[config.mk]
export PLATFORM = ihp-sg13g2
export DESIGN_NAME = yuv422_packer
export DESIGN_NICKNAME = d
export VERILOG_FILES = /design/src/rtl/yuv_pkg.sv /design/src/rtl/yuv_pair_formatter.sv /design/src/rtl/yuv422_packer.sv
export SDC_FILE = /design/constraint.sdc
export NUM_CORES = 1
export LEC_CHECK = 0
export BUFFER_PORTS_ARGS = -buffer_cell sg13g2_buf_2
export CAP_MARGIN = 20
export CELL_PAD_IN_SITES_DETAIL_PLACEMENT = 1
export CELL_PAD_IN_SITES_GLOBAL_PLACEMENT = 2
export CORE_MARGIN = 20
export CORE_UTILIZATION = 38
export CTS_CLUSTER_DIAMETER = 80
export CTS_CLUSTER_SIZE = 7
export DETAILED_ROUTE_END_ITERATION = 10
export PLACE_DENSITY_LB_ADDON = 0.1
export SYNTH_ARGS = -nofsm -noshare
export SYNTH_HDL_FRONTEND = slang
export SYNTH_SLANG_ARGS = --single-unit
export TNS_END_PERCENT = 20
[constraint.sdc]
create_clock -name clk_i -period 1.2 [get_ports clk_i]
set_clock_uncertainty 0.1 [all_clocks]
set_input_delay 0.06 -clock clk_i [delete_from_list [all_inputs] [get_ports clk_i]]
set_output_delay 0.06 -clock clk_i [all_outputs]
set_load 0.05 [all_outputs]
[src/rtl/yuv_pkg.sv]
// Shared constants, UYVY byte-lane layout and packer state type for the YUV422 output stage.
package yuv_pkg;

  localparam int PIX_W   = 8;
  localparam int PIXEL_W = 3 * PIX_W;
  localparam int PAIR_W  = 32;
  localparam int WORD_W  = 64;

  // Byte lanes of a UYVY pair word
  localparam int U_LSB  = 0;
  localparam int Y0_LSB = 8;
  localparam int V_LSB  = 16;
  localparam int Y1_LSB = 24;

  // Component offsets within one {Y, U, V} pixel
  localparam int PIX_V_LSB = 0;
  localparam int PIX_U_LSB = 8;
  localparam int PIX_Y_LSB = 16;

  typedef enum logic {
    PK_EMPTY,
    PK_HALF
  } pk_state_t;

endpackage

[src/rtl/yuv_pair_formatter.sv]
// Stage 1: turns two YUV444 pixels into one registered UYVY pair word.
// Chroma is the rounded pair average when YUV422_CHROMA_AVG_EN is defined, else taken from pixel 0.
module yuv_pair_formatter #(
  parameter int PIX_W = 8
) (
  input  logic                clk_i,
  input  logic                reset_n_i,
  input  logic                frame_valid,
  input  logic                line_valid,
  input  logic                pixel_valid,
  input  logic [6*PIX_W-1:0]  pixel_data,
  output logic                s1_valid,
  output logic                s1_lv,
  output logic                s1_fv,
  output logic [4*PIX_W-1:0]  s1_pair
);
  import yuv_pkg::*;

  logic [PIX_W-1:0]   y0, y1, u0, u1, v0, v1;
  logic [PIX_W-1:0]   u_sel, v_sel;
  logic [4*PIX_W-1:0] pair_c;
  logic               accept;

  assign y0 = pixel_data[PIX_Y_LSB +: PIX_W];
  assign u0 = pixel_data[PIX_U_LSB +: PIX_W];
  assign v0 = pixel_data[PIX_V_LSB +: PIX_W];
  assign y1 = pixel_data[PIXEL_W + PIX_Y_LSB +: PIX_W];
  assign u1 = pixel_data[PIXEL_W + PIX_U_LSB +: PIX_W];
  assign v1 = pixel_data[PIXEL_W + PIX_V_LSB +: PIX_W];

`ifdef YUV422_CHROMA_AVG_EN
  // One extra bit keeps the rounded sum exact, so the average never saturates
  logic [PIX_W:0] u_sum, v_sum;
  assign u_sum = {1'b0, u0} + {1'b0, u1} + (PIX_W+1)'(1);
  assign v_sum = {1'b0, v0} + {1'b0, v1} + (PIX_W+1)'(1);
  assign u_sel = u_sum[PIX_W:1];
  assign v_sel = v_sum[PIX_W:1];
`else
  logic unused_chroma;
  assign unused_chroma = ^{u1, v1};
  assign u_sel = u0;
  assign v_sel = v0;
`endif

  always_comb begin
    pair_c                   = '0;
    pair_c[U_LSB  +: PIX_W]  = u_sel;
    pair_c[Y0_LSB +: PIX_W]  = y0;
    pair_c[V_LSB  +: PIX_W]  = v_sel;
    pair_c[Y1_LSB +: PIX_W]  = y1;
  end

  assign accept = pixel_valid & line_valid;

  always_ff @(posedge clk_i or negedge reset_n_i) begin
    if (!reset_n_i) begin
      s1_valid <= 1'b0;
      s1_lv    <= 1'b0;
      s1_fv    <= 1'b0;
      s1_pair  <= '0;
    end else begin
      s1_valid <= accept;
      s1_lv    <= line_valid;
      s1_fv    <= frame_valid;
      if (accept) begin
        s1_pair <= pair_c;
      end
    end
  end

endmodule

[src/rtl/yuv422_packer.sv]
// YUV444 pixel pairs -> 64-bit UYVY words (two pairs per word), frame/line valids delayed 3 cycles.
// Build option YUV422_CHROMA_AVG_EN selects rounded chroma averaging in the pair formatter.
module yuv422_packer #(
  parameter int PIX_W = 8
) (
  input  logic                clk_i,
  input  logic                reset_n_i,
  input  logic                frame_valid_i,
  input  logic                line_valid_i,
  input  logic                pixel_valid_i,
  input  logic [6*PIX_W-1:0]  pixel_data_i,
  output logic                frame_valid_o,
  output logic                line_valid_o,
  output logic                yuv_valid_o,
  output logic [8*PIX_W-1:0]  yuv_data_o,
  output logic                protocol_err_o
);
  import yuv_pkg::*;

  logic                s1_valid, s1_lv, s1_fv;
  logic [4*PIX_W-1:0]  s1_pair;
  logic                lv_d2, fv_d2;
  logic                fv_rise, lv_fall;

  pk_state_t           state, state_nxt;
  logic [4*PIX_W-1:0]  hold, hold_nxt;
  logic                out_vld_nxt;
  logic [8*PIX_W-1:0]  out_dat_nxt;

  yuv_pair_formatter #(.PIX_W(PIX_W)) u_fmt (
    .clk_i       (clk_i),
    .reset_n_i   (reset_n_i),
    .frame_valid (frame_valid_i),
    .line_valid  (line_valid_i),
    .pixel_valid (pixel_valid_i),
    .pixel_data  (pixel_data_i),
    .s1_valid    (s1_valid),
    .s1_lv       (s1_lv),
    .s1_fv       (s1_fv),
    .s1_pair     (s1_pair)
  );

  // lv_d2/fv_d2 double as the previous-cycle values of the stage-1 envelopes
  assign fv_rise = s1_fv & ~fv_d2;
  assign lv_fall = ~s1_lv & lv_d2;

  always_comb begin
    state_nxt   = state;
    hold_nxt    = hold;
    out_vld_nxt = 1'b0;
    out_dat_nxt = yuv_data_o;
    if (fv_rise) begin
      // New frame: a stale half word is dropped; a pair arriving now starts the frame
      state_nxt = PK_EMPTY;
      hold_nxt  = '0;
      if (s1_valid) begin
        hold_nxt  = s1_pair;
        state_nxt = PK_HALF;
      end
    end else begin
      case (state)
        PK_EMPTY: begin
          if (s1_valid) begin
            hold_nxt  = s1_pair;
            state_nxt = PK_HALF;
          end
        end
        PK_HALF: begin
          if (s1_valid) begin
            out_vld_nxt = 1'b1;
            out_dat_nxt = {s1_pair, hold};
            state_nxt   = PK_EMPTY;
          end else if (lv_fall) begin
            out_vld_nxt = 1'b1;
            out_dat_nxt = {{(4*PIX_W){1'b0}}, hold};
            state_nxt   = PK_EMPTY;
          end
        end
        default: state_nxt = PK_EMPTY;
      endcase
    end
  end

  always_ff @(posedge clk_i or negedge reset_n_i) begin
    if (!reset_n_i) begin
      state          <= PK_EMPTY;
      hold           <= '0;
      yuv_valid_o    <= 1'b0;
      yuv_data_o     <= '0;
      lv_d2          <= 1'b0;
      fv_d2          <= 1'b0;
      line_valid_o   <= 1'b0;
      frame_valid_o  <= 1'b0;
      protocol_err_o <= 1'b0;
    end else begin
      state          <= state_nxt;
      hold           <= hold_nxt;
      yuv_valid_o    <= out_vld_nxt;
      yuv_data_o     <= out_dat_nxt;
      lv_d2          <= s1_lv;
      fv_d2          <= s1_fv;
      line_valid_o   <= lv_d2;
      frame_valid_o  <= fv_d2;
      protocol_err_o <= protocol_err_o | (pixel_valid_i & ~line_valid_i);
    end
  end

endmodule

-- After elaboration in Yosys (flattened, before gate mapping)
Cells that the tools add are included.
- register bits after elaboration: 138
- input bits: 53
- output and inout port bits: 68
- word-level logic and storage cells: 43
- equal/unequal tests: 1
- muxes and demuxes: 15
- bitwise gates (word level): 10
- reductions and logical operators: 4
- operators by type and width (kind ; number):
    two-way mux 32 bit ; 4
    two-way mux 64 bit ; 2
    two-way mux 1 bit ; 8
    NOT 1 bit ; 5
    AND 1 bit ; 4
    nonzero test 2 bit ; 2
    AND reduction 3 bit ; 1
    inequality test 2 bit (second input constant) ; 1
    one-hot mux 1 bit (2 select lines) ; 1
    AND reduction 2 bit ; 1
    bitwise OR 1 bit ; 1

-- Depth between registers and ports, before layout
Gate-level depths: netlist of run 1.
- depth in word-level cells: 6
- depth in mapped cells: 7
- depth with buffers taken out: 3

-- Modules after synthesis
From an unflattened synthesis of run 1, not the netlist that was laid out.
- cells, all modules: 443
- area, all modules: 10267.7 um^2
- modules (own cells, without submodules) (module ; instances ; cells each ; area an instance (um^2)):
    yuv422_packer ; 1 ; 371 ; 7879.9
    yuv_pair_formatter ; 1 ; 72 ; 2387.8

-- Worst setup path before layout of run 1
No wires, ideal clock.
- path kind: reg-to-reg
- from: register u_fmt.s1_valid
- to: register yuv_data_o[26]
- library setup time: 0.123 ns
- arrival time: 0.855 ns
- required time: 0.977 ns
- slack: 0.122 ns
- stages on the path, launching flop included: 8
- clock period less this slack: 1.078 ns
- cells stage by stage: dfrbpq_1 buf_8 inv_4 a221oi_1 buf_4 buf_16 buf_16 mux2_1
- word-level cells in the longest chain between the ends: 2
- elaborated cells between the ends (all ways): 3
- ends and longest elaborated chain (element ; RTL line ; text):
    from (decl) ; yuv_pair_formatter.sv:12 ; output logic s1_valid,
    from (signal assigned) ; yuv_pair_formatter.sv:62 ; s1_valid <= accept;
    nonzero test 2 bit (no line) ; -- ;
    AND reduction 3 bit (no line) ; -- ;
    to (signal assigned) ; yuv422_packer.sv:99 ; yuv_data_o <= out_dat_nxt;
    to (decl) ; yuv422_packer.sv:15 ; output logic [8*PIX_W-1:0] yuv_data_o,
Parallel ways exist; a longest one is shown, timed or not.
A chain may end at the register's enable or synchronous reset.

-- Worst setup path in the final report of run 1
- from: register u_fmt.s1_lv
- to: register yuv_data_o[11]
- word-level cells in the longest chain between the ends: 4
- ends and longest elaborated chain (element ; RTL line ; text):
    from (decl) ; yuv_pair_formatter.sv:13 ; output logic s1_lv,
    from (signal assigned) ; yuv_pair_formatter.sv:63 ; s1_lv <= line_valid;
    NOT 1 bit ; yuv422_packer.sv:45 ; assign lv_fall = ~s1_lv & lv_d2;
    AND 1 bit ; yuv422_packer.sv:45 ;
    nonzero test 2 bit (no line) ; -- ;
    AND reduction 3 bit (no line) ; -- ;
Every way passes these cells.

==> metrics.txt, run 1 <==
RD Place Congestion 0.5421; largest family of logic cells by synthesized area multiplexers; Clk Latency, worst-skew pair 0.37 ns; Peak VDD IR 10240 uV; xor-xnor portion of the synthesized cell area 0; Finished Cell Area between 0.01 and 0.015 mm^2; Worst setup endpoint yuv_data_o[11]; setup violators final 0; Simple-Gate Fraction of Synth Area 0.06774; Worst setup SP type flop; Mean Syn Cell Area 22.73 um^2; ranking of synthesized cells by area dfrbpq_1 (67%), mux2_1 (12%), o21ai_1 (5.8%); CTS tree built; max-fanout violation count 1; Placement Setup Slack -0.04555 ns; RSZ-0062 raised after global routing true; IO Port Bufs 104; routed via count 3899; Clock Pin Slew Worst Setup and Hold Paths 0.02 ns; worst setup margin 0.04498 ns; final net count between 700 and 800; Die Y 202.6 um; critical path arrival 1.30 ns; Area Growth Syn to Fin 35.62%; top cell type's share of synthesized area 0.6730; worst setup path start u_fmt.s1_lv; Pleak 823.3 nW; Post-Layout Cell Count 700; GRT overflow 0; Ys Warns 1; share of cells above drive strength 1 0.2757; total CTS buffers 49; most frequent cells in the layout dfrbpq_1 (137), buf_2 (129), inv_1 (78), o21ai_1 (64), mux2_1 (64); Critical Path Sink Type flop; antenna violations before repair 0; WHS 0.07587 ns; vias in the first global route 4474; min Tclk post-route 1.155 ns; Distinct cells, synth 18; Tcrit/Tclk final 0.9625; vias per cell 5.570; die width 202.6 um; Power Total 16.21 mW; Post-Syn Nets approximately 500; Core Box Area 0.02576 mm^2; failing checks fanout limit; Initial Utilization 0.3900; Worst R2R End yuv_data_o[11]; Routed WL per cell 29.36 um; detailed placement HPWL 15170 um; cell count after synthesis 442; IO Pins 121; Seq/Total Area, Yosys 0.6730; first-pass GRT wire length 31890 um; cell count of the worst reg-to-reg path 6; antenna cells 0; clk sink count between 100 and 150; clock buffer depth 3; mux cell area share after synthesis 0.1156; type of the most critical hold path in -> reg; Power Density approximately 1200 mW/mm^2; Pre-Repair DR Iteration Count 4; commonest non-fill, non-tap cell in the layout dfrbpq_1; CP required ~1.4 ns; max cap viols 0; number of synthesized register bits 138; Hold Fails Final Rpt 0; Cell Area, Synth 0.01004 mm^2; Max H-tree Level 5; count of pins over their slew limit 0; placed cell areas 0.01130 mm^2; Placed Instances 595; Post-Route WL 20550 um; Rel. slew slack 0.9018; largest net degree at the start of global routing 17; Synth area leader dfrbpq_1; reg2reg start u_fmt.s1_lv; maximum clock rate slightly below 900 MHz; Final ANT Viol Nets 0; root buffer cell buf_8; Initial DRC Count roughly 160; Tightest Pin Transition 0.2463 ns; CP Max Fanout 8; compound-gate portion of the synthesized area 0.06268; Die ar. 0.04104 mm^2; status finished with violations; type of the worst setup path reg -> reg; Global Route Usage Sum 0.06808; drc violations 0; worst reg2reg setup slack ~0.045 ns; # Taps 0; Core Rows 42
critical path: stages (launching register included):
cell and delay [ns]:
dfrbpq_1 0.17, nand2b_1 0.08, a221oi_1 0.20, buf_2 0.15
buf_8 0.09, buf_2 0.09, mux2_1 0.15
how the worst min path moves through the flow:
stage / cells after the start / endpoint / start / slack (ns)
floorplan: 0 / u_fmt.s1_fv / frame_valid_i / -0.008
global placement: 1 / u_fmt.s1_fv / frame_valid_i / 0.07
detailed placement: 1 / u_fmt.s1_fv / frame_valid_i / 0.07
CTS: 2 / u_fmt.s1_fv / frame_valid_i / 0.06
global route: 2 / u_fmt.s1_fv / frame_valid_i / 0.06
finish: 2 / u_fmt.s1_fv / frame_valid_i / 0.08
metrics by stage:
step,util,TNS [ns]
floorplan,-,0
global placement,0.4386,-0.1312
detailed placement,0.4389,-0.5517
CTS,0.5231,0
global route,0.5289,-0.03554
finish,0.5289,0
where the power goes:
group	switching, mW	total, mW	internal, mW
Combinational	1.71	2.68	0.968
Clock	1.66	5.63	3.97
Sequential	0.373	7.90	7.53
Total	3.74	16.2	12.5
sequential cells by signal, indices dropped and copies added, names as in the netlist:
signal          count
yuv_data_o         64
yuv_valid_o         1
state               1
frame_valid_o       1
lv_d2               1
line_valid_o        1
u_fmt.s1_lv         1
u_fmt.s1_valid      1
hold               32
fv_d2               1
u_fmt.s1_pair      32
protocol_err_o      1
u_fmt.s1_fv         1
routing by layer:
| layer | track usage | routed length (um) | vias up |
|---|---|---|---|
| Metal1 | - | - | 2126 |
| Metal2 | 0.1689 | 11430 | 1759 |
| Metal3 | 0.1098 | 9028 | 14 |
| Metal4 | 0 | 91 | 0 |
| Metal5 | 0 | 0 | - |
Yosys cell counts:
master	instances
o21ai_1	64
buf_16	2
inv_4	1
nor2_1	1
buf_2	2
nand2_1	1
nand2b_1	3
nand3_1	32
buf_4	1
inv_1	68
nand4_1	32
a21oi_1	1
a21o_1	2
a221oi_1	1
dfrbpq_1	138
buf_8	6
buf_1	23
mux2_1	64
final cells by class:
type	count	area (um^2)
clock inverter	10	54.43
clock buffer	49	1504
sequential	138	6762
fill	1552	12130
multi-input combinational	201	2471
timing repair buffer	233	2449
inverter	69	381.0
timing repair:
item | in CTS | in global routing
hold endpoints to repair | 39 | 0
endpoints found under the setup margin | 16 | 61
gates resized for setup | 0 | 21
setup buffers | 3 | 7
hold buffers | 36 | 0
pin swaps | 0 | 1
gates cloned | 0 | 0
logic make-up after synthesis:
logic type / Yosys count
flops: 138
simple gates: 69
buf+inv: 103
compound gates: 68
mux: 64
(Power assumes the default switching activity.)
==> run 2: changes to the inputs <==
Settings changed: ABC_AREA from default to 1, CORE_UTILIZATION 38 to 37, MAX_ROUTING_LAYER from default to Metal4.
==> metrics.txt, run 2 <==
status finished with violations; failing checks fanout limit; most frequent cells in the layout nand2_1 (196), dfrbpq_1 (137), buf_2 (123), nand3_1 (96), buf_1 (47); Rel. slew slack 0.8778 (-0.02399); critical path arrival 1.28 ns (-0.02 ns); post-layout util 0.5069 (-0.02199); GRT overflow 0 (unchanged); root buffer cell buf_8; min Tclk post-route 1.131 ns (-0.02405 ns); RSZ-0062 raised after global routing true; total negative slack 0 ns (unchanged); Placement Setup Slack 0.04194 ns (+0.08749 ns); Initial Utilization 0.3783 (-0.01166); Global Route Usage Sum 0.09718 (+0.02909); largest net degree at the start of global routing 17 (unchanged); commonest non-fill, non-tap cell in the layout nand2_1; clock buffer depth 3 (unchanged); Cell Area, Synth 0.01015 mm^2 (+1.1%); type of the worst setup path in -> reg; most common cell in the netlist nand2_1; Core Box Area 0.02684 mm^2 (+4.2%); Worst setup SP type primary input; Commonest cells post-synth nand2_1 (196), dfrbpq_1 (138), nand3_1 (96); clk sink count 138 (unchanged); IO Pins 121 (unchanged); Hold Fails Final Rpt 0 (unchanged); maximum clock rate 884.2 MHz (+2.1%); Pre-Repair DR Iteration Count 4 (unchanged); Clock Pin Slew Worst Setup and Hold Paths 0.03 ns (about the same); antenna cells 0 (unchanged); CP Max Fanout 8 (unchanged); top cell type's share of synthesized area 0.6658 (-0.007216); max-fanout violation count 1 (unchanged); Peak VDD IR 13840 uV (+35%); Mean Syn Cell Area 19.87 um^2 (-13%); first-pass GRT wire length 33540 um (+5.2%); Area Growth Syn to Fin 33.99%; Initial DRC Count 95 (-40%); Max H-tree Level 5 (unchanged); routed via count 4224 (+8.3%); max cap viols 0 (unchanged); RD Place Congestion 0.6410 (+18%); Routed WL per cell 28.38 um (-3.3%); vias per cell 5.595 (+0.44%); CTS tree built; ranking of synthesized cells by area dfrbpq_1 (67%), nand2_1 (14%), nand3_1 (8.6%); Clk Latency, worst-skew pair 0.37 ns (about the same); Tightest Pin Transition 0.3065 ns (+0.06016 ns); # Taps 0 (unchanged); drc violations 0 (unchanged); number of synthesized register bits 138 (unchanged); Die Y 205.7 um (+1.5%); worst setup margin 0.06903 ns (+0.02405 ns); Post-Route WL 21430 um (+4.3%); Synth Flop Type dfrbpq_1; max reg flops 64 (unchanged); IO Port Bufs 104 (unchanged); count of pins over their slew limit 0 (unchanged); Ys Warns 1 (unchanged); detailed placement HPWL 15790 um (+4.1%); Tcrit/Tclk final 0.9425 (-0.02004); vias in the first global route 4883 (+9.1%); largest registers yuv_data_o x64, hold x32, u_fmt.s1_pair x32; Core Rows 43 (+2.4%); setup violators final 0 (unchanged); Power Density 1169 mW/mm^2 (-1.8%); Pleak 874.7 nW (+6.2%); Critical Path Sink Type flop; CP required 1.35 ns (about the same); die width 205.7 um (+1.5%); final net count 800 (+7.4%); cell count after synthesis 511 (+16%); Die ar. 0.04229 mm^2 (+3.1%); Biggest register yuv_data_o; type of the most critical hold path in -> reg; Synth area leader dfrbpq_1; total CTS buffers 49 (unchanged); Seq/Total Area, Yosys 0.6658 (-0.007216); Final ANT Viol Nets 0 (unchanged); share of cells above drive strength 1 0.2503 (-0.02538); Power Total 15.90 mW (-1.9%); antenna violations before repair 0 (unchanged); Post-Syn Nets 564 (+14%); Distinct cells, synth 14 (-4)
## run 2: timing repair
item	CTS	global route
resized for setup	0	2
setup endpoints to repair	0	49
setup buffers	0	0
hold buffers	39	0
endpoints found under the hold margin	37	0
## run 2: path summary, 6_finish.rpt
kind / startpoint / endpoint / slack [ns] / cells past startpoint
max: line_valid_i / u_fmt.s1_pair[29] / 0.07 / 5
min in group asynchronous: reset_n_i / protocol_err_o / 0.35 / 3
max reg2reg: fv_d2 / hold[15] / 0.08 / 6
min reg2reg: lv_d2 / line_valid_o / 0.10 / 0
min: line_valid_i / u_fmt.s1_lv / 0.08 / 2
max in group asynchronous: reset_n_i / yuv_data_o[63] / 0.32 / 4
## run 2: routing by layer
metal	wire length, um	vias to the layer above	global-route usage
Metal1	-	2260	-
Metal2	11690	1952	0.1757
Metal3	9680	12	0.1115
Metal4	59	0	0
Metal5	0	-	-
## run 2: worst max-delay path, stage by stage
cell and delay (ns):
dlygate4sd3_1 0.34, buf_2 0.08, nand2_2 0.21, mux2_1 0.19, dlygate4sd3_1 0.38
## run 2: kinds of logic after synthesis
group                  Yosys count  share of synthesized area
AOI/OAI and AO/OA                2                   0.002680
muxes                           32                    0.05718
DFF                            138                     0.6658
buffers and inverters           41                    0.04289
and+or+nand+nor                298                     0.2314
## run 2: final cells by class
type / count / area [um^2]
repair buffers: 219 / 2284
clock inverters: 10 / 54.43
inverters: 7 / 41.73
flip-flops and latches: 138 / 6762
clock buffers: 49 / 1504
fillers: 1698 / 13230
multi-input cells: 332 / 2957
## run 2: through the flow
stage               instance area [um^2]  instances  hold WS (ns)
floorplan                          10150        511     -0.007770
global placement                   11400        657       0.06963
CTS                                13600        755       0.06146
detailed placement                 11400        657       0.06839
global route                       13600        755       0.05897
finish                             13600        755       0.07597
## run 2: where the power goes
| group | total (mW) | switching (mW) | internal [mW] |
|---|---|---|---|
| sequential | 7.80 | 0.352 | 7.45 |
| clock | 5.63 | 1.66 | 3.97 |
| combinational | 2.47 | 1.65 | 0.815 |
